### src/rtl/taillight_stalk_ctrl.sv
`default_nettype none
// ============================================================================
// Module      : taillight_stalk_ctrl
// Description : Driver-side command generator for the taillight sequencer.
//               Raw steering-column and pedal levels are synchronized through
//               two flops and debounced. The turn stalk is resolved through a
//               small FSM. The hazard button is converted to a toggle. All
//               commands leave as registered levels.
// Ports       : clk            - system clock, rising edge
//               rst_n          - synchronous reset, active low
//               stalk_left_i   - raw left stalk level
//               stalk_right_i  - raw right stalk level
//               hazard_btn_i   - raw hazard push-button (1 = pressed)
//               brake_pedal_i  - raw brake pedal switch
//               headlight_sw_i - raw headlight / runlight switch
//               left_o, right_o, hazard_o, brake_o, runlights_o
//                              - registered commands to the sequencer
//               turn_state_o   - turn FSM state (00 IDLE, 01 LEFT,
//                                10 RIGHT, 11 LOCKOUT)
// Option      : TAILLIGHT_STALK_CTRL_AUTOCANCEL_EN adds a turn-signal
//               timeout of CANCEL_CYCLES cycles that forces LOCKOUT.
// Revision    : 1.0 - initial release
// ============================================================================
module taillight_stalk_ctrl #(
   parameter int DEBOUNCE_CYCLES = 4,
   parameter int CANCEL_CYCLES   = 16
) (
   input  logic       clk,
   input  logic       rst_n,
   input  logic       stalk_left_i,
   input  logic       stalk_right_i,
   input  logic       hazard_btn_i,
   input  logic       brake_pedal_i,
   input  logic       headlight_sw_i,
   output logic       left_o,
   output logic       right_o,
   output logic       hazard_o,
   output logic       brake_o,
   output logic       runlights_o,
   output logic [1:0] turn_state_o
);

   localparam int NUM_IN   = 5;
   localparam int IDX_LEFT = 0;
   localparam int IDX_RGHT = 1;
   localparam int IDX_HAZ  = 2;
   localparam int IDX_BRK  = 3;
   localparam int IDX_HEAD = 4;

   // Counter is 8 bits; the compare is done one bit wider so a limit of 255
   // is reached without wrap.
   localparam logic [8:0] DEB_LIMIT = 9'(DEBOUNCE_CYCLES);

   typedef enum logic [1:0] {
      ST_IDLE    = 2'b00,
      ST_LEFT    = 2'b01,
      ST_RIGHT   = 2'b10,
      ST_LOCKOUT = 2'b11
   } state_t;

   logic [NUM_IN-1:0] raw;
   logic [NUM_IN-1:0] sync1;
   logic [NUM_IN-1:0] sync2;
   logic [NUM_IN-1:0] deb;
   logic [7:0]        deb_cnt [NUM_IN];

   state_t state;
   state_t state_nxt;
   logic   hazard_q;
   logic   hazard_nxt;
   logic   deb_hazard_d;
   logic   cancel_hit;
   logic   dl;
   logic   dr;
   logic   dh;

   assign raw = {headlight_sw_i, brake_pedal_i, hazard_btn_i,
                 stalk_right_i, stalk_left_i};

   // ------------------------------------------------------------------------
   // Synchronizers and debouncers
   // ------------------------------------------------------------------------
   always_ff @(posedge clk) begin
      if (!rst_n) begin
         sync1 <= '0;
         sync2 <= '0;
         deb   <= '0;
         for (int i = 0; i < NUM_IN; i++) begin
            deb_cnt[i] <= '0;
         end
      end else begin
         sync1 <= raw;
         sync2 <= sync1;
         for (int i = 0; i < NUM_IN; i++) begin
            if (sync2[i] == deb[i]) begin
               // Agreement (or a bounce back) restarts the stability count.
               deb_cnt[i] <= '0;
            end else if ({1'b0, deb_cnt[i]} + 9'd1 == DEB_LIMIT) begin
               deb[i]     <= sync2[i];
               deb_cnt[i] <= '0;
            end else begin
               deb_cnt[i] <= deb_cnt[i] + 8'd1;
            end
         end
      end
   end

   assign dl = deb[IDX_LEFT];
   assign dr = deb[IDX_RGHT];
   assign dh = deb[IDX_HAZ];

   // ------------------------------------------------------------------------
   // Optional turn-signal timeout
   // ------------------------------------------------------------------------
`ifdef TAILLIGHT_STALK_CTRL_AUTOCANCEL_EN
   localparam logic [16:0] CANCEL_LIMIT = 17'(CANCEL_CYCLES);
   logic [15:0] cancel_cnt;

   // Fires on the cycle whose edge would bring the count to the limit, so the
   // lamp is lit for exactly CANCEL_CYCLES cycles.
   assign cancel_hit = ((state == ST_LEFT) || (state == ST_RIGHT)) &&
                       (({1'b0, cancel_cnt} + 17'd1) == CANCEL_LIMIT);

   always_ff @(posedge clk) begin
      if (!rst_n) begin
         cancel_cnt <= '0;
      end else if (state_nxt != state) begin
         cancel_cnt <= '0;
      end else if ((state == ST_LEFT) || (state == ST_RIGHT)) begin
         cancel_cnt <= cancel_cnt + 16'd1;
      end
   end
`else
   // No timeout without the counter; CANCEL_CYCLES is at least 1, so this
   // expression is constant 0.
   assign cancel_hit = (CANCEL_CYCLES < 0);
`endif

   // ------------------------------------------------------------------------
   // Turn FSM next state and hazard toggle
   // ------------------------------------------------------------------------
   always_comb begin
      state_nxt = state;
      case (state)
         ST_IDLE: begin
            if (dl && !dr) begin
               state_nxt = ST_LEFT;
            end else if (dr && !dl) begin
               state_nxt = ST_RIGHT;
            end
         end
         ST_LEFT: begin
            if (!dl) begin
               state_nxt = ST_IDLE;
            end else if (dr || cancel_hit) begin
               state_nxt = ST_LOCKOUT;
            end
         end
         ST_RIGHT: begin
            if (!dr) begin
               state_nxt = ST_IDLE;
            end else if (dl || cancel_hit) begin
               state_nxt = ST_LOCKOUT;
            end
         end
         ST_LOCKOUT: begin
            // The stalk must return fully to centre before a new signal.
            if (!dl && !dr) begin
               state_nxt = ST_IDLE;
            end
         end
         default: state_nxt = ST_IDLE;
      endcase

      // Toggle on the debounced press edge only.
      hazard_nxt = hazard_q ^ (dh & ~deb_hazard_d);
   end

   // ------------------------------------------------------------------------
   // State and registered outputs. Turn outputs are computed from the next
   // state and next hazard value so they update on the same edge as
   // turn_state_o and hazard_o and can never disagree with them.
   // ------------------------------------------------------------------------
   always_ff @(posedge clk) begin
      if (!rst_n) begin
         state        <= ST_IDLE;
         hazard_q     <= 1'b0;
         deb_hazard_d <= 1'b0;
         left_o       <= 1'b0;
         right_o      <= 1'b0;
         brake_o      <= 1'b0;
         runlights_o  <= 1'b0;
      end else begin
         state        <= state_nxt;
         hazard_q     <= hazard_nxt;
         deb_hazard_d <= dh;
         left_o       <= (state_nxt == ST_LEFT)  && !hazard_nxt;
         right_o      <= (state_nxt == ST_RIGHT) && !hazard_nxt;
         brake_o      <= deb[IDX_BRK];
         runlights_o  <= deb[IDX_HEAD];
      end
   end

   assign hazard_o     = hazard_q;
   assign turn_state_o = state;

endmodule
`default_nettype wire

### config.mk
export PLATFORM = asap7
export DESIGN_NAME = taillight_stalk_ctrl
export DESIGN_NICKNAME = d
export VERILOG_FILES = /design/src/rtl/taillight_stalk_ctrl.sv
export SDC_FILE = /design/constraint.sdc
export NUM_CORES = 1
export LEC_CHECK = 0
export BUFFER_PORTS_ARGS = -buffer_cell BUFx2_ASAP7_75t_R
export CAP_MARGIN = 0
export CORE_ASPECT_RATIO = 0.9
export CORE_UTILIZATION = 45
export CORNER = BC
export DETAILED_ROUTE_END_ITERATION = 12
export GPL_TIMING_DRIVEN = 0
export SLEW_MARGIN = 10
export SYNTH_ARGS = -nofsm -noshare
export SYNTH_HDL_FRONTEND = slang
export SYNTH_SLANG_ARGS = --single-unit
### constraint.sdc
# times in ps, capacitances in fF
create_clock -name clk -period 167 [get_ports clk]
set_input_delay 0 -clock clk [delete_from_list [all_inputs] [get_ports clk]]
set_output_delay 0 -clock clk [all_outputs]
set_load 1 [all_outputs]
==> results of run 1 <==
cell families after synthesis:
logic type      Yosys count  synth area share, %
flops                    63                47.53
compound gates           32                10.83
xor+xnor                 16                6.639
simple gates            123                30.78
buf+inv                  22                4.225
synthesized netlist by cell type, drive strengths merged:
| cell | number | share of area, % |
|---|---|---|
| AND2 | 21 | 4.8 |
| OR4 | 5 | 1.3 |
| AOI21 | 2 | 0.60 |
| OR3 | 15 | 3.4 |
| XNOR2 | 1 | 0.41 |
| INV | 11 | 1.2 |
| NAND2 | 12 | 2.7 |
| NOR3 | 1 | 0.41 |
| OA211 | 6 | 1.8 |
| NOR2 | 15 | 3.4 |
| AOI211 | 6 | 2.7 |
| NAND3 | 5 | 2.1 |
| OA31 | 1 | 0.57 |
| DFFHQN | 63 | 48 |
| OR5 | 5 | 1.5 |
| AO22 | 1 | 0.34 |
| OAI21 | 15 | 4.5 |
| BUF | 11 | 3.0 |
| OA21 | 1 | 0.26 |
| AND4 | 30 | 8.0 |
| XOR2 | 15 | 6.2 |
| AND3 | 14 | 3.2 |
worst register-to-register path, stage delays in order (launching register included):
cell	delay [ps]
DFFHQNx1	55
OR5x1	38
BUFx6f	17
XOR2x2	25
AND3x2	20
repair_timing:
action	CTS	global route
hold endpoints to repair	42	0
hold buffers	22	0
setup buffers	0	0
flip-flops by register name, summed over array words and instances, names as in the netlist, 2 cells and up:
| register | count |
|---|---|
| deb_cnt | 40 |
| deb | 5 |
| sync1 | 5 |
| sync2 | 5 |
| turn_state_o | 2 |
per-stage QoR:
stage,utilization (%),area (sq um),setup slack (ps),power [W],hold WS [ps]
finish,53.84,45.21,7.087,0.001135,2.667
global route,53.84,45.21,2.674,0.001163,1.481
floorplan,-,38.65,9.482,0.0006198,2.153
detailed placement,49.38,41.47,4.346,0.0006269,13.82
CTS,53.84,45.21,7.614,0.001144,1.904
global placement,49.38,41.47,4.836,0.0006267,13.71
cell type report:
cell class              count  share of cell area [%]
inverters                  11                   1.064
clock buffers              14                   4.418
multi-input cells         171                   41.24
repair buffers             35                   5.643
well taps                  64                   4.128
flip-flops and latches     63                   40.63
plain buffers              11                   2.548
clock inverters             2                  0.3225
power breakdown:
group / internal [W] / total, W / switching [W]
combinational: 0.0000233 / 0.0000421 / 0.0000188
sequential: 0.000569 / 0.000572 / 0.00000317
clock: 0.000305 / 0.000520 / 0.000216
metal layers:
layer / GRT usage [%] / up-vias / share of wire [%]
M5: 1.827 / 0 / 2.0
M7: 0 / - / 0
M3: 10.80 / 58 / 47
M2: 13.56 / 1260 / 45
M6: 0 / 0 / 0
M4: 2.929 / 18 / 6.0
M1: - / 1007 / -
worst max-delay path by stage:
stage / startpoint / cells past startpoint / endpoint / slack, ps
after floorplan: deb_cnt[1][1]$_SDFF_PN0_ / 4 / deb_cnt[1][5]$_SDFF_PN0_ / 9
after global placement: deb_cnt[1][1]$_SDFF_PN0_ / 4 / deb_cnt[1][5]$_SDFF_PN0_ / 5
after detailed placement: deb_cnt[1][1]$_SDFF_PN0_ / 4 / deb_cnt[1][5]$_SDFF_PN0_ / 4
after CTS: deb_cnt[1][1]$_SDFF_PN0_ / 4 / deb_cnt[1][5]$_SDFF_PN0_ / 8
after global routing: deb_cnt[1][1]$_SDFF_PN0_ / 4 / deb_cnt[1][5]$_SDFF_PN0_ / 3
final: deb_cnt[1][1]$_SDFF_PN0_ / 4 / deb_cnt[1][5]$_SDFF_PN0_ / 7
==> results.tsv, run 1 <==
stage	metric	value	unit
setup_path	cpMaxStageDelayCell	DFFHQNx1	
layout	layout_commonest_cell	DFFHQNx1	
setup_path	arrival	201	ps
floorplan	die-width	11.77	microns
place	numPortBuffers	13	
floorplan	design.die.area	127.0	sq um
timing	report.final.hold_viol_count	0	
logic_synthesis	total_standard_cell_area_after_synthesis	38.65	sq um
place	gp_routability_congestion	0.5025	
floorplan	die-height	10.79	microns
setup_path	crit_path_end_kind	register	
grt	global_route_wire_length_before_repair	955	microns
logic_synthesis	syn-instance-count	256	
place	place_hpwl	374.4	microns
route	viasPerCell	6.315	
clock_network	clock_tree.root_cell	BUFx2	
min_path	worst_hold_path.num_cells	4	
min_path	hold_start	rst_n	
timing	fin_worst_skew	4.399	ps
min_path	hold_path_sink	deb_cnt[0][4]$_SDFF_PN0_	
logic_synthesis	postSynthRegisterBits	63	
layout	layout.cells.most_common_list	DFFHQNx1 (63), BUFx2 (47), AND4x1 (29)	
route	drt_iter0_drc	28	
layout	area_delta_synth_final	16.97	%
timing	finalCritPeriodShare	95.76	%
timing	post-route-min-period	159.9	ps
timing	worst_margin_slew	45.93	ps
route	drt.antenna.violating_nets	0	
floorplan	start_util	46.02	%
setup_path	path_cells	OR5x1, BUFx6f, XOR2x2, AND3x2	
place	post-place-cells	333	
clock_network	cts-root-to-sink-buffers	2	
setup_path	worst-r2r-setup-slack	7	ps
pwr	cellPowerDensity	25100	nW/um^2
logic_synthesis	yosys.cell_types.count	26	
setup_path	critPathMaxFanout	6	
clock_network	cts-htree-levels	3	
logic_synthesis	synth_fp_nets	263	
layout	post_route_cells_drive_above_1_share	35.83	%
logic_synthesis	yosysWarnings	1	
logic_synthesis	synth_seq_area_share	47.53	%
setup_path	critical_path.startpoint_type	register	
route	wl_m3	258	microns
grt	total_track_usage	5.919	%
logic_synthesis	post_synth.cell_area_avg	0.1510	sq um
timing	setup_violations	0	
setup_path	r2r-start	deb_cnt[1][1]$_SDFF_PN0_	
clock_network	cts.sinks	63	
setup_path	critical-path-top-delay-family	simple AND/OR/NAND/NOR gates	
route	m4WireLength	33	microns
clock_network	clk_slew_on_worst_s_h_paths	26	ps
layout	antenna_cells_inserted	0	
setup_path	critical_path_required	208	ps
route	drt_pre_antenna_iters	3	
route	wl_m2	248	microns
timing	max_freq	6253	MHz
setup_path	r2r_end	deb_cnt[1][5]$_SDFF_PN0_	
timing	grt_setup_unrepaired	no	
setup_path	cp.buffers_inverters	1	
clock_network	post_cts_resize_count	0	
route	route.detailed.drc	0	
layout	regArea	18.37	sq um
clock_network	cts_made_buffers	9	
timing	fin_max_slew_vios	0	
timing	worst_slew_margin_rel	85.65	%
clock_network	clock_latency	46	ps
status	run_status	completed	
grt	first_global_vias	2210	
floorplan	floorplan_row_count	32	
route	vias	2343	
floorplan	core_box_area	83.98	sq um
min_path	holdCritPathClass	in -> reg	
grt	grt_remaining_overflow	0	
setup_path	critical-path-max-stage-delay	55	ps
pwr	ir_drop	13.50	mV
grt	grt_start_max_net_pins	12	
timing	timing.setup.tns	0	ps
layout	fin_cells	371	
layout	fill_cells	440	
layout	total_area_of_multi_input_combinational_cells	18.65	sq um
run	maxCapViolCount	0	
setup_path	reg2regPathDepth	4	
layout	finish.net_count	309	
floorplan	ios	14	
pwr	lkg_pwr	27.98	nW
clock_network	tritoncts	done	
route	routedWlPerCell	1.488	microns
route	wl	552	microns
setup_path	path_class	reg -> reg	
Power figures use the tool's default switching activity.
==> run 2: changes to the inputs <==
--- a/config.mk
+++ b/config.mk
@@ -8,10 +8,11 @@
 export BUFFER_PORTS_ARGS = -buffer_cell BUFx2_ASAP7_75t_R
 export CAP_MARGIN = 0
 export CORE_ASPECT_RATIO = 0.9
-export CORE_UTILIZATION = 45
+export CORE_UTILIZATION = 35
 export CORNER = BC
 export DETAILED_ROUTE_END_ITERATION = 12
 export GPL_TIMING_DRIVEN = 0
+export PLACE_DENSITY_LB_ADDON = 0.25
 export SLEW_MARGIN = 10
 export SYNTH_ARGS = -nofsm -noshare
 export SYNTH_HDL_FRONTEND = slang
==> run 2 against run 1 <==
Net effect: non-clock buffer count fell by 1; largest power group unchanged; clock skew down 1.5 ps; critical endpoint unchanged; fmax up 3.0%.
==> results.tsv, run 2 (synthesis gave the netlist of run 1 again) <==
stage	metric	value	unit
status	run_status	completed	
timing	timing.setup.tns	0	ps
route	drt.antenna.violating_nets	0	
pwr	cellPowerDensity	21870	nW/um^2
timing	post-route-min-period	155.2	ps
clock_network	cts-htree-levels	3	
timing	grt_setup_unrepaired	no	
layout	layout_commonest_cell	DFFHQNx1	
clock_network	clock_tree.root_cell	BUFx4	
route	wl	541	microns
pwr	lkg_pwr	27.08	nW
setup_path	critical_path.startpoint_type	register	
layout	regArea	18.37	sq um
floorplan	start_util	36.10	%
clock_network	tritoncts	done	
place	gp_routability_congestion	0.4977	
grt	total_track_usage	4.623	%
clock_network	clk_slew_on_worst_s_h_paths	15	ps
run	maxCapViolCount	0	
layout	total_area_of_multi_input_combinational_cells	18.65	sq um
place	place_hpwl	372.2	microns
setup_path	arrival	195	ps
grt	first_global_vias	2227	
grt	global_route_wire_length_before_repair	916	microns
floorplan	design.die.area	156.5	sq um
layout	layout.cells.most_common_list	DFFHQNx1 (63), BUFx2 (38), AND4x1 (29)	
place	numPortBuffers	13	
setup_path	crit_path_end_kind	register	
route	drt_pre_antenna_iters	4	
layout	post_route_cells_drive_above_1_share	34.98	%
route	route.detailed.drc	0	
floorplan	core_box_area	107.1	sq um
route	wl_m3	254	microns
route	viasPerCell	6.200	
route	vias	2325	
layout	largest_register_by_flop_count	deb_cnt	
clock_network	cts.sinks	63	
clock_network	post_cts_resize_count	0	
setup_path	critPathMaxFanout	6	
route	wl_m2	237	microns
clock_network	cts-root-to-sink-buffers	2	
timing	worst_margin_slew	45.90	ps
grt	grt_start_max_net_pins	11	
min_path	holdCritPathClass	in -> reg	
floorplan	die-width	13.08	microns
layout	postLayoutCoreUtil	41.59	%
layout	finish.net_count	308	
clock_network	cts_made_buffers	9	
timing	report.final.hold_viol_count	0	
clock_network	clock_latency	46	ps
layout	largest_reg_flops	40	
timing	max_freq	6443	MHz
clock_network	postCtsSetupBuffers	0	
setup_path	path_class	reg -> reg	
route	drt_iter0_drc	52	
grt	grt_remaining_overflow	0	
floorplan	ios	14	
timing	fin_worst_skew	2.901	ps
timing	setup_violations	0	
floorplan	floorplan_row_count	36	
timing	fin_max_slew_vios	0	
timing	finalCritPeriodShare	92.94	%
setup_path	critical_path_required	207	ps
layout	area_delta_synth_final	15.20	%
route	m4WireLength	40	microns
timing	worst_slew_margin_rel	85.65	%
layout	fill_cells	503	
layout	antenna_cells_inserted	0	
route	routedWlPerCell	1.443	microns
pwr	ir_drop	11.12	mV
floorplan	die-height	11.97	microns
## run 2: power by group
group          leakage [nW]  internal [W]  switching (W)  total (W)
clock                 0.951      0.000168       0.000188   0.000356
combinational          15.8     0.0000229      0.0000188  0.0000417
sequential             10.4      0.000573     0.00000322   0.000576
total                  27.1      0.000764       0.000210   0.000974
## run 2: final timing paths
check | from | endpoint | slack (ps) | depth (start not counted)
min reg2reg | sync1[2]$_SDFF_PN0_ | sync2[2]$_SDFF_PN0_ | 32 | 1
min | hazard_btn_i | sync1[2]$_SDFF_PN0_ | 2 | 5
max reg2reg | deb_cnt[1][1]$_SDFF_PN0_ | deb_cnt[1][5]$_SDFF_PN0_ | 12 | 4
max | deb_cnt[1][1]$_SDFF_PN0_ | deb_cnt[1][5]$_SDFF_PN0_ | 12 | 4
## run 2: routing by layer
| layer | global-route usage [%] | vias up | part of all wire [%] |
|---|---|---|---|
| M7 | 0 | - | 0 |
| M6 | 0 | 0 | 0 |
| M5 | 0.9780 | 0 | 1.8 |
| M4 | 3.014 | 10 | 7.4 |
| M3 | 8.586 | 67 | 47 |
| M2 | 10.17 | 1246 | 44 |
| M1 | - | 1002 | - |
## run 2: layout make-up
cell class | count | area share, %
buffer | 11 | 2.587
clock buffer | 12 | 2.750
clock inverter | 1 | 0.1637
inverter | 11 | 1.081
multi-input combinational | 171 | 41.88
sequential | 63 | 41.26
tap | 72 | 4.715
timing repair buffer | 34 | 5.566
## run 2: timing repair
action	in CTS	in global routing
endpoints found under the hold margin	40	1
hold buffers	20	1
setup endpoints to repair	0	0
## run 2: stage by stage
stage	cells	worst slack (ps)	hold slack [ps]	area [sq um]	total power (W)
after floorplan	256	9.482	2.153	38.65	0.0006198
after global placement	341	6.005	13.73	41.70	0.0006267
after detailed placement	341	6.359	13.83	41.70	0.0006267
after CTS	374	11.60	0.9508	44.45	0.0009813
after global routing	375	7.638	0.4037	44.53	0.0009997
final	375	11.79	2.012	44.53	0.0009736
## run 2: worst max-delay path: stages (launching register included)
cell	delay (ps)
DFFHQNx1	52
OR5x1	37
BUFx6f	17
XOR2x2	24
AND3x2	20
